<file path="config.mk">
export PLATFORM = asap7
export DESIGN_NAME = cpu_clock_ctrl
export DESIGN_NICKNAME = d
export VERILOG_FILES = /design/src/rtl/cpu_clock_ctrl.sv
export SDC_FILE = /design/constraint.sdc
export NUM_CORES = 1
export LEC_CHECK = 0
export BUFFER_PORTS_ARGS = -buffer_cell BUFx4_ASAP7_75t_R
export CAP_MARGIN = 20
export CORE_MARGIN = 2
export CORE_UTILIZATION = 52
export CORNER = TC
export CTS_CLUSTER_SIZE = 8
export DETAILED_ROUTE_END_ITERATION = 8
export PLACE_DENSITY = 0.81
export SLEW_MARGIN = 25
export SYNTH_ARGS = -nofsm -noshare
export SYNTH_HDL_FRONTEND = slang
export SYNTH_SLANG_ARGS = --single-unit
export TNS_END_PERCENT = 100
</file>
<file path="constraint.sdc">
# times in ps, capacitances in fF
create_clock -name inclk0 -period 350 [get_ports inclk0]
set_input_delay 105 -clock inclk0 [delete_from_list [all_inputs] [get_ports inclk0]]
set_output_delay 105 -clock inclk0 [all_outputs]
set_load 2 [all_outputs]
</file>
<file path="src/rtl/cpu_clock_ctrl.sv">
// cpu_clock_ctrl
// Processor clock-enable controller. Turns a divided tick into single-cycle
// cpu_en pulses according to a run switch, a debounced single-step key and,
// optionally, a PC breakpoint that parks the processor in HALT.
// Optional feature macro: CPU_CLOCK_CTRL_BREAKPOINT_EN (breakpoint compare and
// the RUN -> HALT transition; when undefined pc_in/bp_addr are ignored).
module cpu_clock_ctrl #(
  parameter int DEBOUNCE_LIMIT = 249999
) (
  input  logic        inclk0,
  input  logic        reset,
  input  logic        tick_in,
  input  logic        run_sw,
  input  logic        step_key,
  input  logic        cnt_clr,
  input  logic [31:0] pc_in,
  input  logic [31:0] bp_addr,
  output logic        cpu_en,
  output logic [1:0]  state,
  output logic [31:0] cycle_count
);

  // Debounce counter only needs to reach DEBOUNCE_LIMIT.
  localparam int CW = (DEBOUNCE_LIMIT < 1) ? 1 : $clog2(DEBOUNCE_LIMIT + 1);
  localparam logic [CW-1:0] DB_MAX = CW'(DEBOUNCE_LIMIT);

  typedef enum logic [1:0] {
    PAUSE = 2'd0,
    RUN   = 2'd1,
    STEP  = 2'd2,
    HALT  = 2'd3
  } state_t;

  state_t        cur_state;
  logic          tick_prev;
  logic          tick_rise;
  logic          run_meta;
  logic          run_sync;
  logic          step_meta;
  logic          step_sync;
  logic          step_db;
  logic          step_db_prev;
  logic          step_press;
  logic [CW-1:0] db_cnt;
  logic          bp_hit;

  assign state      = cur_state;
  assign tick_rise  = tick_in & ~tick_prev;
  // Press is the falling edge of the debounced (active-low) key.
  assign step_press = step_db_prev & ~step_db;

`ifdef CPU_CLOCK_CTRL_BREAKPOINT_EN
  assign bp_hit = (pc_in == bp_addr);
`else
  // No compare hardware; the PC inputs are deliberately left dangling.
  logic unused_bp_inputs;
  assign unused_bp_inputs = ^{pc_in, bp_addr};
  assign bp_hit = 1'b0;
`endif

  // Remember the previous tick level for rising-edge detection.
  always_ff @(posedge inclk0 or posedge reset) begin
    if (reset) begin
      tick_prev <= 1'b0;
    end else begin
      tick_prev <= tick_in;
    end
  end

  // Two-flop synchronizers for the asynchronous switch and key.
  always_ff @(posedge inclk0 or posedge reset) begin
    if (reset) begin
      run_meta  <= 1'b0;
      run_sync  <= 1'b0;
      step_meta <= 1'b1;
      step_sync <= 1'b1;
    end else begin
      run_meta  <= run_sw;
      run_sync  <= run_meta;
      step_meta <= step_key;
      step_sync <= step_meta;
    end
  end

  // Debounce: accept a new key level only after DEBOUNCE_LIMIT+1 stable cycles.
  always_ff @(posedge inclk0 or posedge reset) begin
    if (reset) begin
      step_db      <= 1'b1;
      step_db_prev <= 1'b1;
      db_cnt       <= '0;
    end else begin
      step_db_prev <= step_db;
      if (step_sync != step_db) begin
        if (db_cnt == DB_MAX) begin
          step_db <= step_sync;
          db_cnt  <= '0;
        end else begin
          db_cnt <= db_cnt + 1'b1;
        end
      end else begin
        db_cnt <= '0;
      end
    end
  end

  // Control FSM with a registered cpu_en pulse issued the cycle after tick_rise.
  always_ff @(posedge inclk0 or posedge reset) begin
    if (reset) begin
      cur_state <= PAUSE;
      cpu_en    <= 1'b0;
    end else begin
      cpu_en <= 1'b0;
      case (cur_state)
        PAUSE: begin
          if (run_sync) begin
            cur_state <= RUN;
          end else if (step_press) begin
            cur_state <= STEP;
          end
        end
        RUN: begin
          if (!run_sync) begin
            cur_state <= PAUSE;
          end else if (tick_rise) begin
            if (bp_hit) begin
              cur_state <= HALT;
            end else begin
              cpu_en <= 1'b1;
            end
          end
        end
        STEP: begin
          // Breakpoint is ignored here so a step can move off the match.
          if (tick_rise) begin
            cpu_en    <= 1'b1;
            cur_state <= PAUSE;
          end
        end
        HALT: begin
          if (!run_sync) begin
            cur_state <= PAUSE;
          end
        end
      endcase
    end
  end

  // Count issued pulses; clear wins over a simultaneous increment.
  always_ff @(posedge inclk0 or posedge reset) begin
    if (reset) begin
      cycle_count <= 32'd0;
    end else if (cnt_clr) begin
      cycle_count <= 32'd0;
    end else if (cpu_en) begin
      cycle_count <= cycle_count + 32'd1;
    end
  end

endmodule
</file>
<file path="asap7_excerpts/config.mk">
# Excerpt of asap7/config.mk
# The design's config.mk overrides what is set with ?=.
export DONT_USE_CELLS          = *x1p*_ASAP7* *xp*_ASAP7*
export DONT_USE_CELLS          += SDF* ICG*
export IO_PLACER_H             ?= M4
export IO_PLACER_V             ?= M5
export PLACE_DENSITY ?= 0.60
export MIN_ROUTING_LAYER       ?= M2
export MIN_CLK_ROUTING_LAYER   ?= M4
export MAX_ROUTING_LAYER       ?= M7
</file>
<file path="asap7_excerpts/tech.lef">
# Excerpt of asap7/lef/asap7_tech_1x_201209.lef
LAYER M1
  TYPE ROUTING ;
  DIRECTION VERTICAL ;
  PITCH 0.036 ;
  WIDTH 0.018 ;
END M1
LAYER M2
  TYPE ROUTING ;
  DIRECTION HORIZONTAL ;
  WIDTH 0.018 ;
  PITCH 0.045 0.036 ;
END M2
LAYER M3
  TYPE ROUTING ;
  DIRECTION VERTICAL ;
  PITCH 0.036 ;
  WIDTH 0.018 ;
END M3
LAYER M4
  TYPE ROUTING ;
  DIRECTION HORIZONTAL ;
  PITCH 0.048 ;
  WIDTH 0.024 ;
END M4
LAYER M5
  TYPE ROUTING ;
  DIRECTION VERTICAL ;
  PITCH 0.048 ;
  WIDTH 0.024 ;
END M5
LAYER M6
  TYPE ROUTING ;
  DIRECTION HORIZONTAL ;
  PITCH 0.064 ;
  WIDTH 0.032 ;
END M6
LAYER M7
  TYPE ROUTING ;
  DIRECTION VERTICAL ;
  PITCH 0.064 ;
  WIDTH 0.032 ;
  TYPE ROUTING ;
  DIRECTION VERTICAL ;
END M7
# Excerpt of asap7/lef/asap7sc7p5t_28_R_1x_220121a.lef
SITE asap7sc7p5t
  CLASS CORE ;
  SIZE 0.054 BY 0.270 ;
END asap7sc7p5t
</file>
<file path="asap7_excerpts/setRC.tcl">
# Excerpt of asap7/setRC.tcl
# Resistance in kohm and capacitance in fF, per um of wire. Final timing uses extracted values instead.
set_layer_rc -layer M2 -resistance 4.62311E-02 -capacitance 1.84542E-01
set_layer_rc -layer M3 -resistance 3.63251E-02 -capacitance 1.53955E-01
set_layer_rc -layer M4 -resistance 2.03083E-02 -capacitance 1.89434E-01
set_layer_rc -layer M5 -resistance 1.93005E-02 -capacitance 1.71593E-01
set_layer_rc -layer M6 -resistance 1.18619E-02 -capacitance 1.76146E-01
set_layer_rc -layer M7 -resistance 1.25311E-02 -capacitance 1.47030E-01
set_wire_rc -signal -resistance 3.23151E-02 -capacitance 1.73323E-01
set_wire_rc -clock -resistance 5.13971E-02 -capacitance 1.44549E-01
</file>
<file path="asap7_excerpts/cells.lib">
/* Excerpt of the cell library that the flow read, with its values unchanged. It holds, for a
   selection of cell families, the type with the most total area after synthesis (run 1). Some cells
   of the worst setup path after synthesis (run 1) are included. Some of that path's arcs have their
   delay table, in full. The other tables are samples, cut to their first index points. All files
   have the units and conditions of the first. Everything else is left out. */
/* asap7/lib/NLDM/asap7sc7p5t_AO_RVT_TT_nldm_211120.lib.gz */
library (asap7sc7p5t_AO_RVT_TT_nldm_211120) {
  delay_model : table_lookup;
  capacitive_load_unit (1,ff);
  leakage_power_unit : "1pW";
  time_unit : "1ps";
  voltage_unit : "1V";
  input_threshold_pct_fall : 50;
  input_threshold_pct_rise : 50;
  nom_temperature : 25;
  nom_voltage : 0.7;
  output_threshold_pct_fall : 50;
  output_threshold_pct_rise : 50;
  slew_lower_threshold_pct_fall : 10;
  slew_lower_threshold_pct_rise : 10;
  slew_upper_threshold_pct_fall : 90;
  slew_upper_threshold_pct_rise : 90;
  operating_conditions (PVT_0P7V_25C) {
    process : 1;
    temperature : 25;
    voltage : 0.7;
  }
  lu_table_template (delay_template_7x7_x1) {
    variable_1 : input_net_transition;
    variable_2 : total_output_net_capacitance;
  }
  cell (AO211x2_ASAP7_75t_R) {
    area : 0.23328;
    pin (Y) {
      direction : output;
      function : "(A1 * A2) + (B) + (C)";
      timing () {
        related_pin : "A2";
        timing_sense : positive_unate;
        timing_type : combinational;
        cell_fall (delay_template_7x7_x1) {
          index_1 ("5, 10, 20, 40, 80, 160, 320");
          index_2 ("1.44, 2.88, 5.76, 11.52, 23.04, 46.08, 92.16");
          values ( \
            "23.9478, 27.4083, 33.1295, 43.2008, 62.2367, 99.7721, 174.65", \
            "25.2413, 28.7079, 34.4342, 44.5105, 63.5453, 101.078, 175.958", \
            "27.4297, 30.8908, 36.6227, 46.6959, 65.742, 103.277, 178.157", \
            "30.9921, 34.5087, 40.2125, 50.357, 69.4002, 106.94, 181.807", \
            "36.0542, 39.7079, 45.6873, 55.9627, 75.1567, 112.687, 187.577", \
            "42.7323, 46.6728, 52.9073, 63.4477, 82.7453, 120.381, 195.271", \
            "51.1438, 55.5638, 62.3083, 73.2824, 92.8651, 130.576, 205.586" \
          );
        }
      }
    }
    pin (A1) {
      direction : input;
      capacitance : 0.904652;
    }
    pin (A2) {
      direction : input;
      capacitance : 0.85239;
    }
    pin (B) {
      direction : input;
      capacitance : 0.820134;
    }
    pin (C) {
      direction : input;
      capacitance : 0.859869;
    }
  }
}
/* asap7/lib/NLDM/asap7sc7p5t_INVBUF_RVT_TT_nldm_220122.lib.gz */
library (asap7sc7p5t_INVBUF_RVT_TT_nldm_211120) {
  cell (INVx1_ASAP7_75t_R) {
    area : 0.04374;
    leakage_power () {
      value : 51.1588;
    }
    pin (Y) {
      direction : output;
      function : "!A";
    }
    pin (A) {
      direction : input;
      capacitance : 0.619928;
    }
  }
}
/* asap7/lib/NLDM/asap7sc7p5t_SEQ_RVT_TT_nldm_220123.lib */
library (asap7sc7p5t_SEQ_RVT_TT_nldm_220123) {
  power_lut_template (passive_power_template_7x1) {
    variable_1 : input_transition_time;
  }
  cell (DFFASRHQNx1_ASAP7_75t_R) {
    area : 0.37908;
    leakage_power () {
      value : 288.555;
    }
    pin (QN) {
      direction : output;
      function : "IQN";
    }
    pin (CLK) {
      direction : input;
      capacitance : 0.462899;
      internal_power () {
        when : "(!D * !RESETN * !SETN * !QN)";
        rise_power (passive_power_template_7x1) {
          index_1 ("5, 10, 20");
          values ( \
            "0.267014, 0.264108, 0.259228" \
          );
        }
      }
    }
    pin (D) {
      direction : input;
      capacitance : 0.561679;
    }
    pin (RESETN) {
      direction : input;
      capacitance : 0.73979;
    }
    pin (SETN) {
      direction : input;
      capacitance : 1.07945;
    }
    ff (IQN,IQNN) {
      clear : "!SETN";
      clocked_on : "CLK";
      next_state : "!D";
      preset : "!RESETN";
    }
  }
}
/* asap7/lib/NLDM/asap7sc7p5t_SIMPLE_RVT_TT_nldm_211120.lib.gz */
library (asap7sc7p5t_SIMPLE_RVT_TT_nldm_211120) {
  lu_table_template (delay_template_7x7_x1) {
    variable_1 : input_net_transition;
    variable_2 : total_output_net_capacitance;
  }
  power_lut_template (power_template_7x7_x1) {
    variable_1 : input_transition_time;
    variable_2 : total_output_net_capacitance;
  }
  cell (AND3x1_ASAP7_75t_R) {
    area : 0.08748;
    leakage_power () {
      value : 100.76;
    }
    pin (Y) {
      direction : output;
      function : "(A * B * C)";
      internal_power () {
        related_pin : "C";
        rise_power (power_template_7x7_x1) {
          index_1 ("5, 10, 20");
          index_2 ("0.72, 1.44, 2.88");
          values ( \
            "0.0961498, 0.100344, 0.104852", \
            "0.092988, 0.09699, 0.101525", \
            "0.0883267, 0.0919577, 0.0942104" \
          );
        }
      }
    }
    pin (A) {
      direction : input;
      capacitance : 0.589755;
    }
    pin (B) {
      direction : input;
      capacitance : 0.553015;
    }
    pin (C) {
      direction : input;
      capacitance : 0.55229;
    }
  }
  cell (AND3x2_ASAP7_75t_R) {
    area : 0.10206;
    pin (Y) {
      direction : output;
      function : "(A * B * C)";
      timing () {
        related_pin : "C";
        timing_sense : positive_unate;
        timing_type : combinational;
        cell_rise (delay_template_7x7_x1) {
          index_1 ("5, 10, 20, 40, 80, 160, 320");
          index_2 ("1.44, 2.88, 5.76, 11.52, 23.04, 46.08, 92.16");
          values ( \
            "28.4728, 32.6831, 39.7317, 52.047, 75.2912, 121.055, 212.298", \
            "29.4697, 33.7003, 40.7189, 53.0477, 76.2964, 122.062, 213.306", \
            "31.2282, 35.4503, 42.4822, 54.8021, 78.0484, 123.815, 215.06", \
            "34.4081, 38.6783, 45.7225, 58.0722, 81.328, 127.091, 218.334", \
            "39.4322, 43.8043, 50.9881, 63.4838, 86.8815, 132.658, 223.892", \
            "46.8616, 51.4151, 58.7576, 71.4573, 94.9585, 140.929, 232.218", \
            "57.3163, 62.2785, 70.1061, 83.1263, 106.639, 152.69, 244.015" \
          );
        }
      }
    }
    pin (A) {
      direction : input;
      capacitance : 0.590458;
    }
    pin (B) {
      direction : input;
      capacitance : 0.550805;
    }
    pin (C) {
      direction : input;
      capacitance : 0.584114;
    }
  }
  cell (NAND2x1_ASAP7_75t_R) {
    area : 0.08748;
    leakage_power () {
      value : 91.2355;
    }
    pin (Y) {
      direction : output;
      function : "(!A) + (!B)";
    }
    pin (A) {
      direction : input;
      capacitance : 0.990183;
    }
    pin (B) {
      direction : input;
      capacitance : 0.990331;
    }
  }
  cell (OR3x1_ASAP7_75t_R) {
    area : 0.08748;
    leakage_power () {
      value : 98.7865;
    }
    pin (Y) {
      direction : output;
      function : "(A) + (B) + (C)";
    }
    pin (A) {
      direction : input;
      capacitance : 0.591509;
    }
    pin (B) {
      direction : input;
      capacitance : 0.553062;
    }
    pin (C) {
      direction : input;
      capacitance : 0.553348;
    }
  }
  cell (OR4x2_ASAP7_75t_R) {
    area : 0.11664;
    pin (Y) {
      direction : output;
      function : "(A) + (B) + (C) + (D)";
      timing () {
        related_pin : "C";
        timing_sense : positive_unate;
        timing_type : combinational;
        cell_fall (delay_template_7x7_x1) {
          index_1 ("5, 10, 20, 40, 80, 160, 320");
          index_2 ("1.44, 2.88, 5.76, 11.52, 23.04, 46.08, 92.16");
          values ( \
            "44.7413, 49.4494, 56.8779, 68.85, 89.5231, 127.888, 203.012", \
            "45.8461, 50.5605, 57.9563, 69.9492, 90.625, 128.997, 204.112", \
            "47.8469, 52.5477, 59.9689, 71.9651, 92.6426, 131.021, 206.156", \
            "51.6938, 56.399, 63.8025, 75.8111, 96.4744, 134.856, 209.976", \
            "58.6357, 63.4985, 71.0596, 83.1604, 103.912, 142.257, 217.397", \
            "69.1344, 74.1468, 81.9923, 94.4031, 115.527, 154.261, 229.471", \
            "85.9648, 91.3487, 99.5833, 112.574, 134.022, 172.977, 248.515" \
          );
        }
      }
    }
    pin (A) {
      direction : input;
      capacitance : 0.594252;
    }
    pin (B) {
      direction : input;
      capacitance : 0.551577;
    }
    pin (C) {
      direction : input;
      capacitance : 0.548324;
    }
    pin (D) {
      direction : input;
      capacitance : 0.565738;
    }
  }
}
</file>
Word-level counts from Yosys, hierarchy flattened
Index checks and enable logic that the tools add are counted.
Word-level totals
  memories kept: 0
  flip-flop bits (word level): 60
  RAM bits: 0
  memory bits (read-only): 0
  latch bits: 0
  bits of input ports: 70
Operators by class
  divide/modulo/power cells: 0
  equality and inequality tests: 8
  bitwise gates (word level): 4
  shift operators: 0
  multiplexer cells: 12
  magnitude comparators: 0
  reduce and logical (&&, ||, !) cells: 5
  $add $sub $neg: 2
  multiply operators: 0
Operators by type and width (count)
  $mux W32: 2
  $mux W18: 2
  $add A32 B1 Y32 const B: 1
  $add A18 B1 Y18 const B: 1
  $eq A18 B18 Y1 const B: 1
  $mux W2: 4
  $pmux W2 S3: 1
  $eq A2 B2 Y1 const B: 2
  $ne A2 B2 Y1 const B: 2
  $ne A3 B3 Y1 const B: 1
  $reduce_and A3 Y1: 1
  $and A1 B1 Y1: 2
  $eq A2 B1 Y1 const B: 1
  $logic_not A2 Y1: 1
  $mux W1: 2
  $not A1 Y1: 2
  $pmux W1 S2: 1
  $reduce_and A2 Y1: 1
  $reduce_bool A2 Y1: 1
  $reduce_or A2 Y1: 1
  $ne A1 B1 Y1: 1

Longest topological paths before layout
Gate-level depths: netlist (run 1).
  depth after elaboration: 5
  depth in mapped cells: 7
  depth with buffers taken out: 6

Least setup slack after synthesis (run 1)
OpenSTA, ideal clock, no wires.
  path kind: input port to flip-flop
  start point: input cnt_clr
  end point: register cycle_count[20]
  stages: 7
  setup time: 19.9 ps
  path buffers: 1
  arrival time: 310.8 ps
  required time: 330.1 ps
  slack: 19.3 ps
  cells stage by stage: INVx1 -> AO211x2 -> OR4x2 -> BUFx6f -> OR3x2 -> OAI21x1 -> AND3x2
On the way
  cells in the longest elaborated chain, start to end: 1
  elaborated cells on any way between the ends: 2
  those cells by class: mux: 1; reduce/logical: 1
Ends and longest elaborated chain
  from (decl): RTL line 15  | input logic cnt_clr,
  $mux W32 or $reduce_bool A2 Y1 (tied branches)
  to (signal assigned): RTL line 155  | cycle_count <= cycle_count + 32'd1;
  to (decl): RTL line 20  | output logic [31:0] cycle_count
Several ways; a longest one is shown, not always the timed one.
A chain may end at the register's enable or synchronous reset.

Worst setup path after layout (run 1)
  start point: register cycle_count[2]
  end point: register cycle_count[15]
On the way
  cells in the longest elaborated chain, start to end: 3
Ends and longest elaborated chain
  $add A32 B1 Y32: RTL line 155
  $mux W32: RTL line 154  | end else if (cpu_en) begin
  $mux W32: RTL line 152  | end else if (cnt_clr) begin
Every way passes these cells. The select of a mux whose other input is x is not followed.

Use of the excerpt's cells after synthesis (run 1)
Cells by type
  DFFASRHQNx1: count 60, area of all instances 22.745 µm²
  AND3x1: count 31, area of all instances 2.712 µm²
  INVx1: count 46, area of all instances 2.012 µm²
  NAND2x1: count 23, area of all instances 2.012 µm²
  OR3x1: count 21, area of all instances 1.837 µm²
  AO211x2: count 1, area of all instances 0.233 µm²
  AND3x2: count 2, area of all instances 0.204 µm²
  OR4x2: count 1, area of all instances 0.117 µm²
  other types (24): count 93, area of all instances 10.104 µm²
  total: count 278, area of all instances 41.976 µm²

Slew, load and delay along the worst setup path after synthesis (run 1)
OpenSTA, ideal clock, no wires.
Start of the path
  path kind: input port to flip-flop
  input arrival: 105.0 ps
Arc by arc
  INVx1: arc A to Y, edge in and out rise to fall, slew at the input 0.0 ps, load 3.02 fF, cell delay 11.8 ps
  AO211x2: arc A2 to Y, edge in and out fall to fall, slew at the input 21.6 ps, load 3.15 fF, cell delay 31.7 ps
  OR4x2: arc C to Y, edge in and out fall to fall, slew at the input 16.9 ps, load 3.40 fF, cell delay 53.3 ps
  BUFx6f: arc A to Y, edge in and out fall to fall, slew at the input 24.4 ps, load 7.64 fF, cell delay 26.1 ps
  OR3x2: arc B to Y, edge in and out fall to fall, slew at the input 13.7 ps, load 3.01 fF, cell delay 40.7 ps
  OAI21x1: arc A2 to Y, edge in and out fall to rise, slew at the input 20.2 ps, load 0.58 fF, cell delay 13.6 ps
  AND3x2: arc C to Y, edge in and out rise to rise, slew at the input 19.4 ps, load 0.56 fF, cell delay 28.5 ps
At the end point
  arrival time: 310.8 ps
  required time: 330.1 ps
  slack: 19.3 ps

==> results of run 1 <==
through the flow:
step	util	instance area, sq um	cells	worst slack (ps)
after floorplan	-	44.56	337	9.792
after global placement	0.6737	51.86	455	-19.06
after detailed placement	0.6737	51.86	455	-21.11
after CTS	0.6955	53.54	471	4.417
after global routing	0.6979	53.73	473	7.395
final	0.6979	53.73	473	14.38
timing repair:
| item | 4_1_cts | 5_1_grt |
|---|---|---|
| hold endpoints to repair | 0 | 0 |
| setup endpoints to repair | 0 | 1 |
| setup buffers | 0 | 1 |
flip-flops by register name, indices dropped and copies added, names as in the netlist:
signal	cells
state	2
cpu_en	1
step_sync	1
cycle_count	32
step_db_prev	1
tick_prev	1
run_sync	1
step_meta	1
run_meta	1
step_db	1
db_cnt	18
power breakdown:
group          switching, W   total, W  internal [W]
clock network     0.0000689   0.000147     0.0000785
logic             0.0000146  0.0000213    0.00000672
registers        0.00000166   0.000119      0.000117
final cells by class:
type | instances | area [sq um]
Tap cell | 64 | 1.866
Multi-Input combinational cell | 165 | 16.66
Sequential cell | 60 | 22.74
Fill cell | 416 | 23.26
Tie cell | 60 | 2.624
Timing Repair Buffer | 62 | 6.124
Clock buffer | 16 | 1.677
Inverter | 46 | 2.027
layer usage:
layer / wire length (um) / vias up
M7: 0 / -
M6: 0 / 0
M5: 14 / 0
M4: 92 / 28
M3: 381 / 171
M2: 266 / 1586
M1: - / 1105
how the worst max path moves through the flow:
stage                         from               to  slack [ps]  cells past startpoint
CTS                 cycle_count[2]  cycle_count[15]           4                      7
finish              cycle_count[2]  cycle_count[15]          14                      7
global route        cycle_count[2]  cycle_count[15]           7                      7
detailed placement         cnt_clr  cycle_count[15]         -21                      8
global placement           cnt_clr  cycle_count[15]         -19                      8
floorplan                    reset          step_db          10                      1
worst max-delay path: cells and delay by family, from the launching register on:
| family | cells | cell delay [ps] |
|---|---|---|
| buffers and inverters | 1 | 28 |
| DFF | 1 | 66 |
| AOI/OAI and AO/OA | 2 | 68 |
| and+or+nand+nor | 4 | 156 |
synthesized netlist by cell type (4+ instances only):
cell type | count | share of area
OR3x1_ASAP7_75t_R | 21 | 0.044
OR2x2_ASAP7_75t_R | 12 | 0.025
XNOR2x2_ASAP7_75t_R | 4 | 0.015
NAND2x1_ASAP7_75t_R | 23 | 0.048
BUFx2_ASAP7_75t_R | 4 | 0.0069
AND2x2_ASAP7_75t_R | 11 | 0.023
XOR2x2_ASAP7_75t_R | 5 | 0.019
INVx1_ASAP7_75t_R | 46 | 0.048
DFFASRHQNx1_ASAP7_75t_R | 60 | 0.54
AND3x1_ASAP7_75t_R | 31 | 0.065
OAI21x1_ASAP7_75t_R | 12 | 0.033
OR4x1_ASAP7_75t_R | 11 | 0.027
OA211x2_ASAP7_75t_R | 7 | 0.019
AO21x1_ASAP7_75t_R | 4 | 0.0083
kinds of logic after synthesis:
group,Yosys count
buffers and inverters,53
XOR/XNOR,11
flip-flops,60
AO/OA/AOI/OAI,30
AND/OR/NAND/NOR,123
other,1
==> flow_results.xml, run 1 <==
<?xml version="1.0" encoding="UTF-8"?>
<metrics>
  <group name="critical_path">
    <metric name="cells_along_the_critical_path" unit="">OR4x1 -&gt; AO211x2 -&gt; OR4x2 -&gt; BUFx3 -&gt; OR3x1 -&gt; OA21x2 -&gt; NOR2x2</metric>
    <metric name="reg2reg_to" unit="">cycle_count[15]</metric>
    <metric name="critical_path.slowest_cell" unit="">DFFASRHQNx1_ASAP7_75t_R</metric>
    <metric name="regToRegStartpoint" unit="">cycle_count[2]</metric>
    <metric name="critical_path.max_stage_delay" unit="ps">66</metric>
    <metric name="arrival" unit="ps">379</metric>
    <metric name="required_time_reported_for_the_critical_path_endpoint" unit="ps">393</metric>
    <metric name="timing.reg2reg.setup_slack" unit="ps">14</metric>
    <metric name="worst_r2r_path_depth" unit="">7</metric>
    <metric name="timing.critical_path.fanout_max" unit="">6</metric>
    <metric name="start_to_end_type_of_the_worst_setup_path" unit="">reg2reg</metric>
    <metric name="setup.worst_path.start_class" unit="">register</metric>
    <metric name="endpoint_kind_of_the_worst_setup_timing_path" unit="">register</metric>
  </group>
  <group name="sta">
    <metric name="max_clock_freq" unit="MHz">2980</metric>
    <metric name="fin_crit_sh" unit="">0.9589</metric>
    <metric name="setup-violations-final" unit="">0</metric>
    <metric name="max_slew_margin" unit="">0.5646</metric>
    <metric name="max_slew.worst_pin.slew" unit="ps">139.3</metric>
    <metric name="timing.clock.skew" unit="ps">5.041</metric>
    <metric name="hold_slack" unit="ps">46.09</metric>
    <metric name="fin_crit" unit="ps">335.6</metric>
    <metric name="grt_setup_unrepaired" unit="">false</metric>
    <metric name="finalSetupTns" unit="ps">0</metric>
    <metric name="finalMaxSlewViolations" unit="">0</metric>
    <metric name="final_hold_viol_count" unit="">0</metric>
  </group>
  <group name="routing">
    <metric name="detailed_route_iter0_violations" unit="">77</metric>
    <metric name="wire_per_inst" unit="um">1.594</metric>
    <metric name="totalWireLength" unit="um">754</metric>
    <metric name="num_vias" unit="">2890</metric>
    <metric name="via_per_inst" unit="">6.110</metric>
    <metric name="remaining_drc_errors" unit="">0</metric>
    <metric name="first_pass_iters" unit="">3</metric>
    <metric name="postRouteAntennaNets" unit="">0</metric>
  </group>
  <group name="clock_network">
    <metric name="postCtsHoldBufs" unit="">0</metric>
    <metric name="cts_made_buffers" unit="">9</metric>
    <metric name="clockBufferDepth" unit="">2</metric>
    <metric name="cts.clk_slew.worst_paths" unit="ps">29</metric>
    <metric name="cts_tree" unit="">done</metric>
    <metric name="cts_resized" unit="">0</metric>
    <metric name="cts_htree_levels" unit="">3</metric>
    <metric name="cts.root.buffer_cell" unit="">BUFx2_ASAP7_75t_R</metric>
    <metric name="cts.sinks" unit="">60</metric>
    <metric name="later_pin_clock_latency_in_the_skew_report" unit="ps">60</metric>
  </group>
  <group name="worst_hold_path">
    <metric name="timing.hold.worst.class" unit="">reg2reg</metric>
    <metric name="hold_path_startpoint" unit="">run_meta</metric>
    <metric name="hold_endpoint" unit="">run_sync</metric>
    <metric name="worstHoldPathCells" unit="">1</metric>
  </group>
  <group name="global_routing">
    <metric name="global_route.peak_usage_layer" unit="">M2</metric>
    <metric name="grt.m4_usage" unit="">0.02427</metric>
    <metric name="m2_grt_util" unit="">0.1237</metric>
    <metric name="globalRoute.totalOverflow" unit="">0</metric>
    <metric name="via_count_of_the_first_global_routing_pass" unit="">2724</metric>
    <metric name="grt_pass1_wl" unit="um">1250</metric>
    <metric name="grt_use_total" unit="">0.05660</metric>
    <metric name="grtUsagem3" unit="">0.1118</metric>
    <metric name="pin_count_of_the_biggest_net_entering_global_routing" unit="">32</metric>
  </group>
  <group name="power_and_ir_drop">
    <metric name="p_total" unit="W">0.0002874</metric>
    <metric name="ir_drop" unit="V">0.001489</metric>
    <metric name="power.density" unit="mW/mm^2">5349</metric>
    <metric name="p_leak" unit="nW">43.54</metric>
  </group>
  <group name="placed_design">
    <metric name="detailedPlacementHpwl" unit="um">571.5</metric>
    <metric name="gp_congestion" unit="">0.5631</metric>
    <metric name="port_buffers" unit="">40</metric>
  </group>
  <group name="floorplan">
    <metric name="die-width" unit="um">12.98</metric>
    <metric name="core_region_area" unit="sq um">76.98</metric>
    <metric name="die_height" unit="um">12.98</metric>
    <metric name="start_util" unit="">0.5453</metric>
    <metric name="pin_count" unit="">105</metric>
    <metric name="die_area" unit="sq um">168.6</metric>
    <metric name="rows" unit="">32</metric>
  </group>
  <group name="synthesis">
    <metric name="post_synthesis_share_of_cell_area_spent_on_xor_and_xnor_gates" unit="">0.04272</metric>
    <metric name="yosysSeqAreaShare" unit="">0.5419</metric>
    <metric name="synth-compound-area-share" unit="">0.08301</metric>
    <metric name="ys.warnings.count" unit="">1</metric>
    <metric name="synth_comb_area_leader" unit="">simple AND/OR/NAND/NOR gates</metric>
    <metric name="post_synthesis_share_of_cell_area_spent_on_full_adders_half_adders_and_majority_gates" unit="">0</metric>
    <metric name="postSynthAreaPerCell" unit="sq um">0.1510</metric>
    <metric name="ys_types" unit="">32</metric>
    <metric name="synth_cells" unit="">278</metric>
    <metric name="synth_async_sr_flop_share" unit="">1.000</metric>
    <metric name="postSynthRegisterBits" unit="">60</metric>
    <metric name="synth_simple_gate_area_share" unit="">0.2688</metric>
    <metric name="synth_top_flop_cell" unit="">DFFASRHQNx1_ASAP7_75t_R</metric>
    <metric name="mappedNetlistArea" unit="sq um">41.98</metric>
  </group>
  <group name="cells_and_area">
    <metric name="areaGrowthSynthToFinish" unit="%">28.00</metric>
    <metric name="antenna_cells_inserted" unit="">0</metric>
    <metric name="drive_above_1_share" unit="">0.3130</metric>
    <metric name="final_nets" unit="">474</metric>
    <metric name="mostFrequentLayoutCells" unit="">DFFASRHQNx1_ASAP7_75t_R (60), TIEHIx1_ASAP7_75t_R (60), INVx1_ASAP7_75t_R (45)</metric>
  </group>
  <group name="run_status">
    <metric name="run_status" unit="">finished clean</metric>
  </group>
  <group name="flow_run">
    <metric name="max_cap_violations" unit="">0</metric>
  </group>
</metrics>
No activity file was read; power rests on OpenSTA's default activity.
==> run 2, diff against run 1 <==
--- a/config.mk
+++ b/config.mk
@@ -8,13 +8,12 @@
 export BUFFER_PORTS_ARGS = -buffer_cell BUFx4_ASAP7_75t_R
 export CAP_MARGIN = 20
 export CORE_MARGIN = 2
-export CORE_UTILIZATION = 52
+export CORE_UTILIZATION = 40
 export CORNER = TC
 export CTS_CLUSTER_SIZE = 8
 export DETAILED_ROUTE_END_ITERATION = 8
-export PLACE_DENSITY = 0.81
+export PLACE_DENSITY = 0.66
 export SLEW_MARGIN = 25
 export SYNTH_ARGS = -nofsm -noshare
 export SYNTH_HDL_FRONTEND = slang
 export SYNTH_SLANG_ARGS = --single-unit
-export TNS_END_PERCENT = 100
==> constraint.sdc (replaced) <==
# times in ps, capacitances in fF
create_clock -name inclk0 -period 350 [get_ports inclk0]
set_input_delay 70 -clock inclk0 [delete_from_list [all_inputs] [get_ports inclk0]]
set_output_delay 70 -clock inclk0 [all_outputs]
set_load 2 [all_outputs]
==> flow_results.xml, run 2 (same netlist as run 1, synthesis figures left out) <==
<?xml version="1.0" encoding="UTF-8"?>
<metrics>
  <group name="cells_and_area">
    <metric name="largest_register_ffs" unit="">32</metric>
    <metric name="final_nets" unit="">468</metric>
    <metric name="drive_above_1_share" unit="">0.3027</metric>
    <metric name="antenna_cells_inserted" unit="">0</metric>
    <metric name="n_fill_cell" unit="">539</metric>
    <metric name="mostFrequentLayoutCells" unit="">DFFASRHQNx1_ASAP7_75t_R (60), TIEHIx1_ASAP7_75t_R (60), INVx1_ASAP7_75t_R (45)</metric>
    <metric name="largest-register" unit="">cycle_count</metric>
    <metric name="final_core_utilization" unit="">0.5267</metric>
    <metric name="areaGrowthSynthToFinish" unit="%">27.27</metric>
    <metric name="final_area" unit="sq um">53.42</metric>
  </group>
  <group name="critical_path">
    <metric name="critical_path.max_stage_delay" unit="ps">71</metric>
    <metric name="timing.critical_path.fanout_max" unit="">6</metric>
    <metric name="required_time_reported_for_the_critical_path_endpoint" unit="ps">394</metric>
    <metric name="start_to_end_type_of_the_worst_setup_path" unit="">reg2reg</metric>
    <metric name="arrival" unit="ps">378</metric>
    <metric name="endpoint_kind_of_the_worst_setup_timing_path" unit="">register</metric>
    <metric name="setup.worst_path.start_class" unit="">register</metric>
    <metric name="cells_along_the_critical_path" unit="">OR4x1 -&gt; AO211x2 -&gt; OR4x2 -&gt; OR4x1 -&gt; OR3x1 -&gt; AOI21x1</metric>
    <metric name="critical_path.slowest_cell" unit="">DFFASRHQNx1_ASAP7_75t_R</metric>
    <metric name="crit_path_frequent_cell" unit="">OR4x1_ASAP7_75t_R</metric>
  </group>
  <group name="routing">
    <metric name="totalWireLength" unit="um">755</metric>
    <metric name="num_vias" unit="">2819</metric>
    <metric name="via_per_inst" unit="">5.910</metric>
    <metric name="first_pass_iters" unit="">3</metric>
    <metric name="remaining_drc_errors" unit="">0</metric>
    <metric name="detailed_route_iter0_violations" unit="">65</metric>
    <metric name="postRouteAntennaNets" unit="">0</metric>
    <metric name="wire_per_inst" unit="um">1.583</metric>
  </group>
  <group name="placed_design">
    <metric name="gp_congestion" unit="">0.5394</metric>
    <metric name="placement.setup.worst_slack" unit="ps">10.13</metric>
    <metric name="detailedPlacementHpwl" unit="um">559</metric>
    <metric name="port_buffers" unit="">40</metric>
    <metric name="post_dp_cell_area" unit="sq um">51.48</metric>
  </group>
  <group name="sta">
    <metric name="grt_setup_unrepaired" unit="">false</metric>
    <metric name="max_slew_margin" unit="">0.5568</metric>
    <metric name="fin_crit" unit="ps">334.8</metric>
    <metric name="max_slew.worst_pin.slew" unit="ps">141.8</metric>
    <metric name="final_hold_viol_count" unit="">0</metric>
    <metric name="fin_crit_sh" unit="">0.9566</metric>
    <metric name="finalSetupTns" unit="ps">0</metric>
    <metric name="postLayoutSetupSlackWorst" unit="ps">15.19</metric>
    <metric name="timing.clock.skew" unit="ps">7.059</metric>
    <metric name="setup-violations-final" unit="">0</metric>
    <metric name="finalMaxSlewViolations" unit="">0</metric>
    <metric name="max_clock_freq" unit="MHz">2987</metric>
  </group>
  <group name="clock_network">
    <metric name="cts_htree_levels" unit="">3</metric>
    <metric name="cts.sinks" unit="">60</metric>
    <metric name="cts_made_buffers" unit="">9</metric>
    <metric name="cts_resized" unit="">0</metric>
    <metric name="postCtsHoldBufs" unit="">0</metric>
    <metric name="clockBufferDepth" unit="">2</metric>
    <metric name="cts_tree" unit="">done</metric>
    <metric name="later_pin_clock_latency_in_the_skew_report" unit="ps">63</metric>
    <metric name="cts.root.buffer_cell" unit="">BUFx2_ASAP7_75t_R</metric>
    <metric name="cts.clk_slew.worst_paths" unit="ps">33</metric>
    <metric name="post-cts-setup-buffer-count" unit="">0</metric>
  </group>
  <group name="floorplan">
    <metric name="start_util" unit="">0.4139</metric>
    <metric name="die_area" unit="sq um">202.9</metric>
    <metric name="core_region_area" unit="sq um">101.4</metric>
    <metric name="rows" unit="">37</metric>
    <metric name="die_height" unit="um">14.24</metric>
    <metric name="die-width" unit="um">14.24</metric>
    <metric name="pin_count" unit="">105</metric>
  </group>
  <group name="power_and_ir_drop">
    <metric name="p_total" unit="W">0.0002896</metric>
    <metric name="power.density" unit="mW/mm^2">5422</metric>
    <metric name="ir_drop" unit="V">0.001957</metric>
    <metric name="p_leak" unit="nW">42.35</metric>
  </group>
  <group name="global_routing">
    <metric name="globalRoute.totalOverflow" unit="">0</metric>
    <metric name="via_count_of_the_first_global_routing_pass" unit="">2683</metric>
    <metric name="pin_count_of_the_biggest_net_entering_global_routing" unit="">32</metric>
    <metric name="grt_pass1_wl" unit="um">1228</metric>
    <metric name="grt_use_total" unit="">0.04682</metric>
  </group>
  <group name="flow_run">
    <metric name="max_cap_violations" unit="">0</metric>
  </group>
  <group name="run_status">
    <metric name="run_status" unit="">finished clean</metric>
  </group>
  <group name="worst_hold_path">
    <metric name="timing.hold.worst.class" unit="">in2reg</metric>
  </group>
</metrics>
## run 2: layout make-up
type	instances	area, sq um	share of cell area
repair buffers	56	5.540	0.1037
well taps	74	2.158	0.04039
multi-input cells	165	16.66	0.3120
clock inverters	2	0.1458	0.002729
tie cells	60	2.624	0.04913
flip-flops and latches	60	22.74	0.4258
clock buffers	14	1.516	0.02838
inverters	46	2.027	0.03794
## run 2: worst paths after layout
check	from	endpoint	slack, ps	cells after the start
max	cycle_count[1]	cycle_count[24]	15	6
min	run_sw	run_meta	10	1
max in group asynchronous	reset	cycle_count[26]	216	3
min reg2reg	step_meta	step_sync	44	1
max reg2reg	cycle_count[1]	cycle_count[24]	15	6
min in group asynchronous	reset	run_meta	40	2
## run 2: report_power, final
| group | total [W] | switching [W] | internal, W |
|---|---|---|---|
| clock network | 0.000150 | 0.0000744 | 0.0000758 |
| registers | 0.000118 | 0.00000163 | 0.000117 |
| logic | 0.0000209 | 0.0000146 | 0.00000631 |
| total | 0.000290 | 0.0000906 | 0.000199 |
## run 2: metrics by stage
stage	instances	hold WS [ps]
3_5_place_dp	458	47.40
3_3_place_gp	458	46.99
5_1_grt	477	1.311
6_report	477	9.779
4_1_cts	474	7.043
2_1_floorplan	337	46.63
## run 2: metal layers
metal / share of wire / GRT usage / wire length (um)
M2: 0.39 / 0.09661 / 293
M3: 0.51 / 0.09723 / 385
M4: 0.074 / 0.01838 / 56
M5: 0.025 / 0.01619 / 19
M6: 0 / 0 / 0
M7: 0 / 0 / 0
## run 2: critical path: cells and delay by family (launching register included)
kind / cells / cell delay (ps)
AND/OR/NAND/NOR: 4 / 197
flip-flops: 1 / 71
AO/OA/AOI/OAI: 2 / 46
==> run 3, diff against run 2 <==
--- a/config.mk
+++ b/config.mk
@@ -13,6 +13,7 @@
 export CTS_CLUSTER_SIZE = 8
 export DETAILED_ROUTE_END_ITERATION = 8
 export PLACE_DENSITY = 0.66
+export RECOVER_POWER = 25
 export SLEW_MARGIN = 25
 export SYNTH_ARGS = -nofsm -noshare
 export SYNTH_HDL_FRONTEND = slang
==> flow_results.xml, run 3 (same netlist as run 1, synthesis figures left out) <==
<?xml version="1.0" encoding="UTF-8"?>
<metrics>
  <group name="placed_design">
    <metric name="dp.cells" unit="">458</metric>
    <metric name="detailedPlacementHpwl" unit="um">559</metric>
    <metric name="port_buffers" unit="">40</metric>
    <metric name="gp_congestion" unit="">0.5394</metric>
  </group>
  <group name="flow_run">
    <metric name="max_cap_violations" unit="">0</metric>
  </group>
  <group name="sta">
    <metric name="finalMaxSlewViolations" unit="">0</metric>
    <metric name="setup-violations-final" unit="">0</metric>
    <metric name="final_hold_viol_count" unit="">0</metric>
    <metric name="timing.clock.skew" unit="ps">7.059</metric>
    <metric name="max_slew_margin" unit="">0.1557</metric>
    <metric name="fin_crit" unit="ps">334.9</metric>
    <metric name="fin_crit_sh" unit="">0.9568</metric>
    <metric name="finalSetupTns" unit="ps">0</metric>
    <metric name="max_clock_freq" unit="MHz">2986</metric>
    <metric name="max_slew.worst_pin.slew" unit="ps">270.2</metric>
    <metric name="grt_setup_unrepaired" unit="">false</metric>
  </group>
  <group name="run_status">
    <metric name="run_status" unit="">finished clean</metric>
  </group>
  <group name="routing">
    <metric name="remaining_drc_errors" unit="">0</metric>
    <metric name="wire_per_inst" unit="um">1.583</metric>
    <metric name="via_per_inst" unit="">5.910</metric>
    <metric name="postRouteAntennaNets" unit="">0</metric>
    <metric name="first_pass_iters" unit="">3</metric>
    <metric name="detailed_route_iter0_violations" unit="">64</metric>
    <metric name="totalWireLength" unit="um">755</metric>
    <metric name="num_vias" unit="">2819</metric>
  </group>
  <group name="cells_and_area">
    <metric name="mostFrequentLayoutCells" unit="">DFFASRHQNx1_ASAP7_75t_R (60), TIEHIx1_ASAP7_75t_R (60), INVx1_ASAP7_75t_R (46)</metric>
    <metric name="drive_above_1_share" unit="">0.3002</metric>
    <metric name="n_fill_cell" unit="">541</metric>
    <metric name="stdcell_count" unit="">477</metric>
    <metric name="largest_register_ffs" unit="">32</metric>
    <metric name="final_nets" unit="">468</metric>
    <metric name="ff_latch_area" unit="sq um">22.74</metric>
    <metric name="antenna_cells_inserted" unit="">0</metric>
    <metric name="multiInputGateArea" unit="sq um">16.66</metric>
    <metric name="largest-register" unit="">cycle_count</metric>
    <metric name="areaGrowthSynthToFinish" unit="%">27.06</metric>
  </group>
  <group name="power_and_ir_drop">
    <metric name="power.density" unit="mW/mm^2">5424</metric>
    <metric name="p_total" unit="W">0.0002893</metric>
    <metric name="ir_drop" unit="V">0.001956</metric>
    <metric name="p_leak" unit="nW">42.19</metric>
  </group>
  <group name="global_routing">
    <metric name="via_count_of_the_first_global_routing_pass" unit="">2683</metric>
    <metric name="grt_use_total" unit="">0.04682</metric>
    <metric name="grt_pass1_wl" unit="um">1228</metric>
    <metric name="globalRoute.totalOverflow" unit="">0</metric>
    <metric name="pin_count_of_the_biggest_net_entering_global_routing" unit="">32</metric>
  </group>
  <group name="clock_network">
    <metric name="clockBufferDepth" unit="">2</metric>
    <metric name="cts_htree_levels" unit="">3</metric>
    <metric name="cts.sinks" unit="">60</metric>
    <metric name="later_pin_clock_latency_in_the_skew_report" unit="ps">63</metric>
    <metric name="cts_made_buffers" unit="">9</metric>
    <metric name="cts_tree" unit="">done</metric>
    <metric name="cts.clk_slew.worst_paths" unit="ps">33</metric>
    <metric name="cts.root.buffer_cell" unit="">BUFx2_ASAP7_75t_R</metric>
    <metric name="cts_resized" unit="">0</metric>
  </group>
  <group name="floorplan">
    <metric name="die_height" unit="um">14.24</metric>
    <metric name="core_region_area" unit="sq um">101.4</metric>
    <metric name="pin_count" unit="">105</metric>
    <metric name="rows" unit="">37</metric>
    <metric name="die-width" unit="um">14.24</metric>
    <metric name="die_area" unit="sq um">202.9</metric>
    <metric name="start_util" unit="">0.4139</metric>
  </group>
  <group name="critical_path">
    <metric name="cells_along_the_critical_path" unit="">OR4x1 -&gt; AO211x2 -&gt; OR4x2 -&gt; OR4x1 -&gt; OR3x1 -&gt; AOI21x1</metric>
    <metric name="endpoint_kind_of_the_worst_setup_timing_path" unit="">register</metric>
    <metric name="timing.critical_path.fanout_max" unit="">6</metric>
    <metric name="setup.worst_path.start_class" unit="">register</metric>
    <metric name="crit_path_frequent_cell" unit="">OR4x1_ASAP7_75t_R</metric>
    <metric name="required_time_reported_for_the_critical_path_endpoint" unit="ps">394</metric>
    <metric name="start_to_end_type_of_the_worst_setup_path" unit="">reg2reg</metric>
    <metric name="critical_path.max_stage_delay" unit="ps">71</metric>
    <metric name="critical_path.slowest_cell" unit="">DFFASRHQNx1_ASAP7_75t_R</metric>
    <metric name="arrival" unit="ps">378</metric>
  </group>
  <group name="worst_hold_path">
    <metric name="timing.hold.worst.class" unit="">in2reg</metric>
  </group>
</metrics>
[run 3: worst max-delay path: cells and delay by family (launching register included)]
kind | cells | cell delay, ps
AOI/OAI and AO/OA | 2 | 46
DFF | 1 | 71
and+or+nand+nor | 4 | 197
[run 3: final timing paths]
kind / depth (start not counted) / startpoint / end / slack [ps]
max: 6 / cycle_count[1] / cycle_count[24] / 15
min: 1 / run_sw / run_meta / 10
max reg2reg: 6 / cycle_count[1] / cycle_count[24] / 15
min reg2reg: 1 / step_meta / step_sync / 44
max in group asynchronous: 3 / reset / cycle_count[26] / 114
min in group asynchronous: 2 / reset / run_meta / 78
[run 3: area by class of cell]
class                   count  share of cell area
multi-input cells         165              0.3125
clock inverters             2            0.002734
well taps                  74             0.04046
inverters                  46             0.03773
flip-flops and latches     60              0.4265
repair buffers             56              0.1025
tie cells                  60             0.04921
clock buffers              14             0.02843
[run 3: routing by layer]
layer,vias to the layer above,share of wire,routed length [um],track usage
M3,115,0.51,385,0.09723
M1,1092,-,-,-
M6,0,0,0,0
M2,1580,0.39,293,0.09661
M5,0,0.025,19,0.01619
M4,32,0.074,56,0.01838
M7,-,0,0,0
[run 3: what timing repair did]
item,4_1_cts,5_1_grt
setup buffers,0,2
endpoints found under the setup margin,0,5
hold buffers,0,0
[run 3: through the flow]
step / utilization / instance area, sq um / worst slack [ps] / hold WS (ps)
5_1_grt: 0.5259 / 53.33 / 4.925 / 1.311
4_1_cts: 0.5240 / 53.14 / 5.376 / 7.043
6_report: 0.5259 / 53.33 / 15.12 / 9.779
3_5_place_dp: 0.5076 / 51.48 / 10.13 / 47.40
3_3_place_gp: 0.5076 / 51.48 / 12.28 / 46.99
2_1_floorplan: - / 44.56 / 24.79 / 46.63
[run 3: report_power, final]
group | switching (W) | internal [W] | total (W)
registers | 0.00000163 | 0.000117 | 0.000118
clock network | 0.0000744 | 0.0000758 | 0.000150
logic | 0.0000145 | 0.00000604 | 0.0000206
total | 0.0000906 | 0.000199 | 0.000289
